## config.mk

```make
export PLATFORM = ihp-sg13g2
export DESIGN_NAME = nibble_serial_adder
export DESIGN_NICKNAME = d
export VERILOG_FILES = /design/src/rtl/nibble_serial_adder.sv
export SDC_FILE = /design/constraint.sdc
export NUM_CORES = 1
export LEC_CHECK = 0
export ABC_AREA = 0
export BUFFER_PORTS_ARGS = -buffer_cell sg13g2_buf_2
export CORE_MARGIN = 20
export CORE_UTILIZATION = 60
export CTS_CLUSTER_DIAMETER = 50
export DETAILED_ROUTE_END_ITERATION = 6
export HOLD_SLACK_MARGIN = 0.12
export PLACE_DENSITY = 0.91
export SLEW_MARGIN = 20
export SYNTH_ARGS = -nofsm -noshare
export SYNTH_HDL_FRONTEND = slang
export SYNTH_HIERARCHICAL = 1
export SYNTH_SLANG_ARGS = --single-unit
```

## constraint.sdc

```tcl
create_clock -name clk -period 4.6 [get_ports clk]
set_input_delay 0.46 -clock clk [delete_from_list [all_inputs] [get_ports clk]]
set_output_delay 0.46 -clock clk [all_outputs]
set_load 0.005 [all_outputs]
```

## src/rtl/nibble_serial_adder.sv

```systemverilog
// nibble_serial_adder: multi-word adder that walks a wide operand pair
// through a single 4-bit carry-lookahead adder, one nibble per clock,
// least significant nibble first, and presents sum/cout/overflow with a
// one-cycle done pulse.
//
// Handshake: start is sampled only while idle (busy=0). The edge that
// samples start high is the accepting edge; a, b and cin are captured
// there and may change afterwards. done is a single-cycle pulse during
// which sum/cout/overflow are valid. They are then held until the next
// operation's final edge. start seen while busy is dropped, not queued.

// 4-bit carry-lookahead adder slice.
module CarryLookAheadAdder (
  input  logic [3:0] A,
  input  logic [3:0] B,
  input  logic       Cin,
  output logic [3:0] S,
  output logic       Cout
);
  logic [3:0] w_g;
  logic [3:0] w_p;
  logic [4:0] w_c;

  assign w_g = A & B;
  assign w_p = A ^ B;

  // Lookahead carries, each computed directly from generate/propagate.
  always_comb begin
    w_c[0] = Cin;
    w_c[1] = w_g[0] | (w_p[0] & Cin);
    w_c[2] = w_g[1] | (w_p[1] & w_g[0]) | (w_p[1] & w_p[0] & Cin);
    w_c[3] = w_g[2] | (w_p[2] & w_g[1]) | (w_p[2] & w_p[1] & w_g[0])
           | (w_p[2] & w_p[1] & w_p[0] & Cin);
    w_c[4] = w_g[3] | (w_p[3] & w_g[2]) | (w_p[3] & w_p[2] & w_g[1])
           | (w_p[3] & w_p[2] & w_p[1] & w_g[0])
           | (w_p[3] & w_p[2] & w_p[1] & w_p[0] & Cin);
  end

  assign S    = w_p ^ w_c[3:0];
  assign Cout = w_c[4];
endmodule

module nibble_serial_adder #(
  parameter int NIBBLES = 4
) (
  input  logic                 clk,
  input  logic                 rst,
  input  logic                 start,
  input  logic [4*NIBBLES-1:0] a,
  input  logic [4*NIBBLES-1:0] b,
  input  logic                 cin,
  output logic                 busy,
  output logic                 done,
  output logic [4*NIBBLES-1:0] sum,
  output logic                 cout,
  output logic                 overflow,
  output logic [1:0]           dbg_state
);
  localparam int W  = 4 * NIBBLES;
  localparam int IW = $clog2(NIBBLES + 1);

  typedef enum logic [1:0] {
    S_IDLE = 2'd0,
    S_ADD  = 2'd1,
    S_DONE = 2'd2
  } state_t;

  state_t          r_state;
  state_t          w_next;
  logic [W-1:0]    r_a;
  logic [W-1:0]    r_b;
  logic            r_carry;
  logic [IW-1:0]   r_idx;
  logic [W-1:0]    r_psum;
  logic [W-1:0]    r_sum;
  logic            r_cout;
  logic            r_ovf;

  logic [3:0]      w_a_nib;
  logic [3:0]      w_b_nib;
  logic [3:0]      w_s;
  logic            w_co;
  logic            w_last;
  logic [W-1:0]    w_psum_next;
  logic            w_ovf;

  // Current nibble of the captured operands feeds the CLA.
  assign w_a_nib = r_a[{r_idx, 2'b00} +: 4];
  assign w_b_nib = r_b[{r_idx, 2'b00} +: 4];
  assign w_last  = (r_idx == IW'(NIBBLES - 1));

  CarryLookAheadAdder u_cla (
    .A    (w_a_nib),
    .B    (w_b_nib),
    .Cin  (r_carry),
    .S    (w_s),
    .Cout (w_co)
  );

  // Partial sum with the current CLA nibble merged in; on the last edge
  // this is the complete result, so sum and overflow are taken from it.
  always_comb begin
    w_psum_next = r_psum;
    for (int i = 0; i < NIBBLES; i++) begin
      if (r_idx == IW'(i)) w_psum_next[4*i +: 4] = w_s;
    end
  end

  assign w_ovf = (r_a[W-1] == r_b[W-1]) && (w_psum_next[W-1] != r_a[W-1]);

  // State register.
  always_ff @(posedge clk or posedge rst) begin
    if (rst) r_state <= S_IDLE;
    else     r_state <= w_next;
  end

  // Next-state logic.
  always_comb begin
    w_next = r_state;
    case (r_state)
      S_IDLE:  if (start) w_next = S_ADD;
      S_ADD:   if (w_last) w_next = S_DONE;
      S_DONE:  w_next = S_IDLE;
      default: w_next = S_IDLE;
    endcase
  end

  // Outputs decode straight from the state register.
  always_comb begin
    busy      = (r_state != S_IDLE);
    done      = (r_state == S_DONE);
    dbg_state = r_state;
  end

  // Datapath: operand capture, per-nibble accumulate, result publish.
  always_ff @(posedge clk or posedge rst) begin
    if (rst) begin
      r_a     <= '0;
      r_b     <= '0;
      r_carry <= 1'b0;
      r_idx   <= '0;
      r_psum  <= '0;
      r_sum   <= '0;
      r_cout  <= 1'b0;
      r_ovf   <= 1'b0;
    end else begin
      case (r_state)
        S_IDLE: begin
          if (start) begin
            r_a     <= a;
            r_b     <= b;
            r_carry <= cin;
            r_idx   <= '0;
            r_psum  <= '0;
          end
        end
        S_ADD: begin
          r_psum  <= w_psum_next;
          r_carry <= w_co;
          r_idx   <= r_idx + IW'(1);
          if (w_last) begin
            r_sum  <= w_psum_next;
            r_cout <= w_co;
            r_ovf  <= w_ovf;
          end
        end
        default: ;
      endcase
    end
  end

  assign sum      = r_sum;
  assign cout     = r_cout;
  assign overflow = r_ovf;
endmodule

```

Word-level counts from Yosys, hierarchy flattened
Cells that the tools add are included.
W data, S select, Z words.

cells by class
  add/subtract/negate cells = 1
  eq/ne operators = 9
  shift-type cells = 2
  multiplexer cells = 13
  bitwise operators = 29
  reductions and logical operators = 9

operators with widths
  cell                   number
  $pmux W16 S2           1
  $shiftx A16 B6 Y4      2
  $and A1 B1 Y1          16
  $mux W16               1
  $mux W4                4
  $or A1 B1 Y1           10
  $reduce_and A2 Y1      4
  $xor A4 B4 Y4          2
  $eq A3 B2 Y1 const B   2
  $pmux W3 S2            1
  $and A4 B4 Y4          1
  $mux W2                2
  $ne A2 B2 Y1 const B   2
  $pmux W2 S2            1
  $reduce_bool A2 Y1     2
  $add A3 B1 Y3 const B  1
  $eq A3 B1 Y1 const B   1
  $logic_not A3 Y1       1
  $mux W3                1
  $eq A2 B1 Y1 const B   1
  $eq A2 B2 Y1 const B   1
  $logic_not A2 Y1       1
  $pmux W1 S2            1
  $eq A1 B1 Y1           1
  other kinds (3)        3

word-level totals
  flip-flop bits (word level) = 72
  output and inout port bits = 22
  word-level logic and storage cells = 72

Logic depth before layout (Yosys ltp)
Gate-level depths: netlist (run 1).

  depth in word-level cells = 10
  gate-level depth with buffers = 11
  gate-level depth less buffers = 10

Modules after synthesis
Netlist (run 1), hierarchy kept.

by module, submodules not included
  module               instances  cells each  area each (µm²)  sequential area each (µm²)
  nibble_serial_adder  1          231         5,700.8          3,331.2
  CarryLookAheadAdder  1          22          239.5            0.0

Least setup slack after synthesis (run 1)
No wires, ideal clock.

  path kind = register -> register
  start point = register r_idx[1]
  end point = register r_ovf (netlist: overflow)
  arrival = 1,538 ps
  required time = 4,478 ps
  setup slack = 2,940 ps
  cell stages (with the launch flop) = 12
  cell sequence = dfrbpq_1 > buf_2 > mux4_1 > and2_1 > o21ai_1 > a21oi_2 > o21ai_1 > nand2_1 > xnor2_1 > nand3b_1 > o21ai_1 > mux2_1

between the ends
  elaborated cells between the ends (all ways) = 18
  those cells by class = eq/ne: 2; shift: 2; mux: 1; bitwise: 11; reduce/logical: 2

RTL lines
  item                                            line    RTL
  start: declaration                              73      logic [IW-1:0] r_idx;
  start signal: assignment                        160     r_idx <= r_idx + IW'(1);
  $shiftx A16 B6 Y4 (*)                           89      assign w_b_nib = r_b[{r_idx, 2'b00} +: 4];
  named net w_b_nib[0]                            80      logic [3:0] w_b_nib;
  $and A4 B4 Y4 or $xor A4 B4 Y4 (tied branches)  24, 25
  $and A1 B1 Y1 (on tied branches)                32, 33
  $or A1 B1 Y1 or $and A1 B1 Y1 (tied branches)   32, 33
  $or A1 B1 Y1 (*)                                33      | (w_p[2] & w_p[1] & w_p[0] & Cin);
  $xor A4 B4 Y4 (*)                               39      assign S = w_p ^ w_c[3:0];
  named net w_s[3]                                81      logic [3:0] w_s;
  $mux W4 (*)                                     105     if (r_idx == IW'(i)) w_psum_next[4*i +: 4] = w_s;
  $ne A1 B1 Y1 (*)                                109     assign w_ovf = (r_a[W-1] == r_b[W-1]) && (w_psum_next[W-1] != r_a[W-1]);
  $logic_and A1 B1 Y1 (*)                         109
  end signal: assignment                          164     r_ovf <= w_ovf;
  end: declaration                                77      logic r_ovf;

The timed path passes the listed nets; every way through them passes the cells marked *.
A chain may end at the register's enable or synchronous reset.

Worst setup path after layout (run 1)
Ends and elaborated chain as after synthesis.

==> results of run 1 <==
==> power groups by stage <==
stage	registers (mW)	clock network, mW	logic, mW
final	1.28	0.431	0.830
after global routing	1.31	0.462	0.899
after CTS	1.29	0.439	0.830
after detailed placement	1.29	0	0.825
after global placement	1.29	0	0.796
after floorplan	1.25	0	0.709
==> state kept, by name (all words and copies together), names as in the netlist <==
name	flops
r_psum	12
dbg_state	2
r_carry	1
sum	16
r_a	16
overflow	1
r_b	16
cout	1
r_idx	3
==> worst max-delay path by stage <==
stage                   from        to  cells after the start
floorplan                rst      cout                      1
global placement    r_idx[1]  overflow                     10
detailed placement  r_idx[1]  overflow                     10
CTS                 r_idx[1]  overflow                     10
global route        r_idx[1]  overflow                     10
finish              r_idx[1]  overflow                     10
==> cell usage after synthesis (4+ instances only) <==
cell type / n / share of area (%)
nand3_1: 4 / 0.61
buf_2: 4 / 0.61
nand4_1: 4 / 0.73
mux2_1: 57 / 17
nor2_1: 6 / 0.73
inv_1: 21 / 1.9
nand2_1: 6 / 0.73
and2_1: 10 / 1.5
buf_8: 5 / 2.0
a21oi_1: 15 / 2.3
xnor2_1: 8 / 2.0
o21ai_1: 14 / 2.1
mux4_1: 8 / 5.1
dfrbpq_1: 68 / 56
==> cell usage in the layout, fill, tap and decap left out, types with 2 or more instances in the layout <==
cell type  Yosys  layout
dfrbpq_1      68      68
mux2_1        57      57
buf_2          4      57
inv_1         21      33
buf_1          3      26
buf_8          5      16
a21oi_1       15      15
o21ai_1       14      14
and2_1        10      10
mux4_1         8       8
xnor2_1        8       8
nor2_1         6       6
nand2_1        6       6
nand4_1        4       4
nand3_1        4       4
nor2b_1        3       3
a22oi_1        3       3
mux2_2         2       2
==> cells by family (layout without fill, tap and decap cells) <==
kind of cell / Yosys count / count (layout) / synth area share (%)
buf+inv: 36 / 133 / 7.178
flops: 68 / 68 / 56.08
simple gates: 41 / 41 / 6.353
xor+xnor: 8 / 8 / 1.955
mux: 67 / 67 / 23.21
compound gates: 33 / 33 / 5.221
==> critical path, cell delays in order (launching register included) <==
cell,delay (ps)
dfrbpq_1,320
mux4_1,280
and2_1,120
o21ai_1,170
a21oi_2,140
o21ai_1,120
nand2_1,80
xnor2_1,260
nand2b_1,110
o21ai_1,100
mux2_1,110
==> stage by stage <==
stage	worst slack, ps	hold WS [ps]
6_report	2671	301.2
5_1_grt	2514	293.4
2_1_floorplan	2744	277.5
3_3_place_gp	2812	293.7
3_5_place_dp	2703	294.2
4_1_cts	2681	303.7
==> metal layers <==
metal	vias to the layer above	routed length (um)
Metal1	1127	-
Metal2	939	5056
Metal3	48	4110
Metal4	2	239
Metal5	-	3
==> area by class of cell <==
class / instances / area share, %
timing repair buffer: 83 / 10.39
clock inverter: 12 / 0.9618
multi-input combinational: 149 / 32.14
inverter: 21 / 1.683
clock buffer: 17 / 5.771
sequential: 68 / 49.05
==> run summary, run 1 <==
Status = finished with violations
Violated checks = fanout limit
Synth cell types = 28
Post-CTS setup buffers = 0
Root Buffer = buf_4
Net Switching = 646.9 uW
DP Wirelength = 7364 um
Max H-tree Level = 4
Critical path arrival = 2140 ps
Clock transition at path regs = 30 ps
Drt via density = 6.046
Fraction of the yosys area taken by sequential cells = 56.08%
Hold_buf cts = 0
Vias in the first global route = 2235
Crit end category = flop
Drt drc = 0
VDD IR max = 2.878 mV
Hold Path Class = flop to flop
Final Skew = 4.593 ps
Metal4 GRT Util = 0%
Final setup vio count = 0
Die ar. = 19460 um2
Area growth syn-to-layout = 14.32%
Reg2reg start = r_idx[1]
Util after Layout = 72.68%
Cell count after synthesis = 253
Sw Share = 25.43%
Reg2reg end = overflow
Syn Nets = 289
Max Fclk = 0.5183 GHz
IO Count = 58
Slew @ Worst Pin = 300.2 ps
Grt total ovfl = 0
N_diodes = 0
Post-Layout Cell Count = 350
TritonCTS clock tree = done
Number of hold violations in the final report = 0
DP Area = 6334 um2
Final Cell Area = 6791 um2
Seq cells post-synth = 68
GRT Total Usage = 7.041%
Worst R2R Path Depth = 10
RSZ-0062 raised after global routing = no
Worst setup SP type = flop
Total number of yosys warnings = 4
Slew HR = 88.03%
Hold depth = 2
Post-DRT Antenna Nets = 0
Worst skew pair latency = 330 ps
Peak fanout along the critical path = 8
Share of layout cells above drive strength 1 = 23.14%
Average cell area after synthesis = 23.48 um2
Initial core utilization = 63.57%
Cts bufs inserted = 17
I/O Buffers = 57
Pins over their fanout limit = 1
Iteration-0 DRC Markers = 96
WS Path Type = flop to flop
First-pass GRT wire length = 14880 um
Die Span Y = 139.5 um
GRT Max-Usage Layer = Metal2
Core area = 9344 um2
Die X = 139.5 um
# rows = 25
Clock tree sinks = 68
Final worst path period need = 1929 ps
Reg area = 3331 um2
Initial antenna violation count = 0
# fillers = 384
Clk pwr share = 16.9%
Share of power burned in registers = 50.4%
Area of the multi-input gates = 2183 um2
Slew Limit Fails = 0
Power, Total = 2.544 mW
Clock Path Buffers = 2
Top FF cell, synth = dfrbpq_1
Leakage = 210.3 nW
Post-Syn Area = 5940 um2
Grt Metal3 use = 11.01%
Post-cts resize count = 0
Hold path startpoint = sum[15]
Metal2 GRT Util = 18.01%
MaxCap Viol Count = 0
Tap Cells = 0
DRT Pass-1 Iters = 4
Total Routed Length = 9409 um
Final net count = 376
Internal power = 1.896 mW
Via count = 2116
Final period util = 41.94%
Post-Place Cells = 321
Total power density per cell area = 374.5 nW/um2
FF-to-FF setup slack = 2670 ps
Setup TNS Final = 0 ps
CP required = 4810 ps
Placer Congestion = 0.5248
Largest net degree at the start of global routing = 17
Drt wl/cell = 26.88 um
WHS Endpoint = sum[15]
Gate power share = 32.6%
(Power assumes the default switching activity.)
==> run 2, diff against run 1 <==
- CORE_UTILIZATION: 60 -> 50
- PLACE_DENSITY: 0.91 -> 0.81
- clock period: 4.6 -> 1.6 ns (I/O delays scaled with it)
==> run 2 against run 1 <==
The flow still finishes with violations (fanout limit). Clock power rose to 2.9 times the previous value. Largest power group unchanged. First-iteration DRC count increased by 7.3%. Hold slack worse by 150 ps. Final cell count increased by 15%. Non-clock buffer count grew 51. Sequential power rose to 2.9 times the previous value. Sequential cell count is the same. Largest cell class unchanged. Combinational power rose to 3.2 times the previous value. Global-route usage is 0.49 points lower. Clock skew is 6.2 ps higher. Highest routed layer is now Metal4. Design area grew 10%. Total power rose to 3.0 times the previous value.
==> run summary, run 2 (synthesis gave the netlist of run 1 again) <==
Reg area = 3335 um2
Buf+Inv Stages, Crit Path = 5
Metal4 routed WL = 233 um
Worst skew pair latency = 340 ps
Routed wl Metal3 = 4281 um
Gate power share = 35.1%
Net Switching = 1.950 mW
MaxCap Viol Count = 0
CP top delay family = buffers and inverters
CP required = 1820 ps
Via count = 2283
Most common cell on crit path = buf_2
Clk pwr share = 16.4%
Area of the multi-input gates = 2185 um2
Cts bufs inserted = 17
Share of power burned in registers = 48.5%
Slew @ Worst Pin = 259.6 ps
Die X = 149 um
Internal power = 5.653 mW
I/O Buffers = 57
Clock Path Buffers = 2
Crit end category = flop
IO Count = 58
Crit path to = cout
Final setup vio count = 0
Share of layout cells above drive strength 1 = 22.44%
Power, Total = 7.603 mW
FF-to-FF setup slack = 9 ps
Largest net degree at the start of global routing = 17
Iteration-0 DRC Markers = 103
Total power density per cell area = 1015 nW/um2
Placer Congestion = 0.5417
Drt via density = 5.693
Final Skew = 10.82 ps
GRT Total Usage = 6.548%
Worst setup SP type = flop
N_diodes = 0
CP Depth = 12
RSZ-0062 raised after global routing = yes
Die ar. = 22200 um2
VDD IR max = 13.98 mV
Root Buffer = buf_4
Final period util = 99.42%
DP Wirelength = 7495 um
Total Routed Length = 10340 um
First-pass GRT wire length = 16000 um
Pins over their fanout limit = 1
Worst Setup SP = r_idx[1]
Leakage = 309.0 nW
Number of hold violations in the final report = 0
Drt wl/cell = 25.79 um
Hold Path Class = primary input to flop
Status = finished with violations
Tap Cells = 0
Area growth syn-to-layout = 26.11%
Core area = 11480 um2
Drt drc = 0
# fillers = 543
Vias in the first global route = 2463
CP Cell Sequence = buf_2, mux4_1, and2_1, a22oi_1, a21oi_2, buf_1, buf_2, buf_2, o21ai_1, o21ai_1, buf_2, mux2_1
Clock tree sinks = 68
Initial core utilization = 51.74%
Max H-tree Level = 4
Final worst path period need = 1591 ps
TritonCTS clock tree = done
DRT Pass-1 Iters = 4
# rows = 28
Commonest non-fill, non-tap cell in the layout = dfrbpq_1
Slew HR = 89.65%
Clock transition at path regs = 30 ps
Max Fclk = 0.6287 GHz
WS Path Type = flop to flop
Slew Limit Fails = 0
Reg2reg end = cout
Violated checks = fanout limit
Post-Place Cells = 331
Crit-path slowest cell = dfrbpq_2
Critical path arrival = 1810 ps
Sw Share = 25.65%
Reg2reg start = r_idx[1]
Post-DRT Antenna Nets = 0
Final net count = 427
Grt total ovfl = 0
Peak fanout along the critical path = 4
Wl on Metal2 = 5826 um
Initial antenna violation count = 0
Critical Path Max Stage Delay = 210 ps
Final hold slack = 146.5 ps
Post-Layout Cell Count = 401
Leading cell types in the layout, fill and taps excluded = 66 x dfrbpq_1, 62 x buf_2, 57 x mux2_1
Util after Layout = 65.25%
Worst R2R Path Depth = 12
Die Span Y = 149 um
## run 2: repair_timing
action | CTS | global route
endpoints found under the setup margin | 4 | 8
endpoints found under the hold margin | 33 | 0
pin swaps | 3 | 11
hold buffers | 33 | 0
setup buffers | 4 | 4
gates resized for setup | 2 | 4
## run 2: power by group through the flow
| stage | Clock (mW) | Sequential (mW) | Combinational, mW |
|---|---|---|---|
| floorplan | 0 | 3.58 | 2.06 |
| global placement | 0 | 3.70 | 2.43 |
| detailed placement | 0 | 3.72 | 2.48 |
| CTS | 1.28 | 3.70 | 2.60 |
| global route | 1.35 | 3.76 | 2.90 |
| finish | 1.25 | 3.69 | 2.67 |
## run 2: layer usage
layer   track usage [%]  part of all wire, %  up-vias
Metal1                -                    -     1227
Metal2            17.30                   56     1018
Metal3            9.809                   41       38
Metal4                0                  2.3        0
Metal5                0                    0        -
## run 2: worst min-delay path by stage
stage	cells after the start	endpoint	slack, ps	from
after CTS	4	r_carry	130	start
after global placement	2	sum[12]	300	sum[12]
after detailed placement	2	sum[15]	290	sum[15]
after global routing	4	r_idx[2]	150	start
after floorplan	2	r_idx[2]	280	r_idx[2]
final	4	r_carry	150	start
## run 2: final cells by class
type	instances	share of cell area, %
Sequential cell	68	44.51
Multi-Input combinational cell	149	29.16
Timing Repair Buffer	134	18.70
Clock buffer	17	5.231
Inverter	21	1.526
Clock inverter	12	0.8719
## run 2: worst min-delay path, delay by kind of cell
| kind | cells | cell delay (ps) |
|---|---|---|
| buf+inv | 2 | 120 |
| compound gates | 2 | 150 |
## run 2: through the flow
step,area (um2),worst slack [ps],TNS [ps]
finish,7492,9.290,0
global route,7492,-94.54,-411.2
CTS,7454,10.40,0
detailed placement,6425,-49.74,-62.50
global placement,6425,7.404,0
floorplan,5960,8.631,0
==> run 3, diff against run 2 <==
- PLACE_DENSITY: 0.81 -> 0.74
==> run 3 against run 2 <==
Die area is the same. Largest cell class unchanged. First-iteration DRC count shrank 8.7%. The flow still finishes with violations (fanout limit). Total power shrank 1.1%. Register-to-register slack gained 20 ps. Count of clock-buffer cells in the layout is the same. Global-route usage grew 0.11 points. Largest power group unchanged.
==> run summary, run 3 (synthesis gave the netlist of run 1 again) <==
Status = finished with violations
Violated checks = fanout limit
Peak fanout along the critical path = 5
Hold Path Class = primary input to flop
Final worst path period need = 1573 ps
Vias in the first global route = 2488
DP Area = 6423 um2
Die X = 149 um
Cts bufs inserted = 17
Buf+Inv Stages, Crit Path = 0
Iteration-0 DRC Markers = 94
# rows = 28
Post-DRT Antenna Nets = 0
Clock transition at path regs = 30 ps
Worst setup SP type = flop
VDD IR max = 11.05 mV
Total Routed Length = 10200 um
Drt drc = 0
Final net count = 423
CP top delay family = compound AO/OA/AOI/OAI gates
Critical Path Max Stage Delay = 230 ps
Wl on Metal2 = 5632 um
Die ar. = 22200 um2
Commonest non-fill, non-tap cell in the layout = dfrbpq_1
DP Wirelength = 7539 um
Grt total ovfl = 0
Area growth syn-to-layout = 25.66%
RSZ-0062 raised after global routing = yes
Die Span Y = 149 um
Hold path startpoint = start
Power, Total = 7.517 mW
GRT Total Usage = 6.658%
Number of hold violations in the final report = 0
Clock Path Buffers = 2
Reg2reg start = r_idx[1]
First-pass GRT wire length = 15980 um
Initial antenna violation count = 0
Drt wl/cell = 25.69 um
MaxCap Viol Count = 0
Max H-tree Level = 4
Crit end category = flop
Largest net degree at the start of global routing = 17
Placer Congestion = 0.5154
Worst skew pair latency = 340 ps
Post-Layout Cell Count = 397
Uppermost routed layer = Metal4
Final setup vio count = 0
Leakage = 314.6 nW
Critical path arrival = 1790 ps
WS Path Type = flop to flop
Share of layout cells above drive strength 1 = 22.92%
TritonCTS clock tree = done
Crit-path slowest cell = mux4_1
Post-Place Cells = 330
Final period util = 98.31%
Total power density per cell area = 1007 nW/um2
Final Skew = 12.70 ps
Slew Limit Fails = 0
Via count = 2275
Tap Cells = 0
DRT Pass-1 Iters = 4
Pins over their fanout limit = 1
Final hold slack = 128.5 ps
Drt via density = 5.730
Leading cell types in the layout, fill and taps excluded = 66 x dfrbpq_1, 63 x buf_2, 57 x mux2_1
Clock tree sinks = 68
Root Buffer = buf_4
Worst Setup SP = r_idx[1]
Final Cell Area = 7464 um2
CP Cell Sequence = mux4_1, and2_2, o21ai_1, a21oi_2, o21ai_1, nand2_1, xnor2_1, nand2b_1, o21ai_1, mux2_1
Metal4 routed WL = 288 um
Routed wl Metal3 = 4279 um
N_diodes = 0
Core area = 11480 um2
Most common cell on crit path = o21ai_1
I/O Buffers = 57
Slew @ Worst Pin = 293.5 ps
Initial core utilization = 51.74%
CP required = 1810 ps
IO Count = 58
Slew HR = 88.30%
Max Fclk = 0.6357 GHz
==> run 3: cell types whose count changed in the layout (fill, tap and decap cells not counted) <==
cell / previous run / this run
buf_2: 62 / 63
buf_1: 38 / 33
==> run 3: routing by layer <==
| metal | GRT usage, % | vias up |
|---|---|---|
| Metal5 | 0 | - |
| Metal4 | 0.06338 | 0 |
| Metal3 | 10.00 | 49 |
| Metal2 | 17.49 | 1006 |
| Metal1 | - | 1220 |
==> run 3: timing repair <==
action,in CTS,in global routing
pin swaps,0,6
endpoints found under the setup margin,1,8
gates cloned,0,0
endpoints found under the hold margin,33,0
setup buffers,0,5
hold buffers,33,0
gates resized for setup,1,4
==> run 3: worst min-delay path, stage by stage <==
cell	delay (ps)
buf_2	80
inv_1	40
a22oi_1	80
o21ai_1	70
==> run 3: path summary, 6_finish.rpt <==
path	cells past startpoint	slack [ps]	to
setup / recovery	10	30	overflow
hold / removal	4	130	r_carry
setup reg to reg	10	30	overflow
hold reg to reg	2	300	sum[14]
max in group asynchronous	4	1050	r_a[8]
min in group asynchronous	3	230	r_idx[1]
==> run 3: final cells by class <==
class | count | area, um2
Clock buffer | 17 | 391.9
Timing Repair Buffer | 130 | 1374
Inverter | 21 | 114.3
Multi-Input combinational cell | 149 | 2185
Fill cell | 515 | 4017
Sequential cell | 68 | 3335
Clock inverter | 12 | 65.32
==> run 3: metrics by stage <==
| step | TNS, ps | utilization, % | setup WS [ps] |
|---|---|---|---|
| CTS | 0 | 64.63 | 9.830 |
| finish | 0 | 65.01 | 27.01 |
| floorplan | 0 | - | 8.631 |
| detailed placement | -10.54 | 55.94 | -10.54 |
| global placement | 0 | 55.94 | 42.29 |
| global route | -126.7 | 65.01 | -81.82 |
==> run 3: power by group <==
part,internal [mW],switching (mW),total [mW]
sequential,3.37,0.295,3.67
clock,0.776,0.471,1.25
combinational,1.47,1.13,2.60
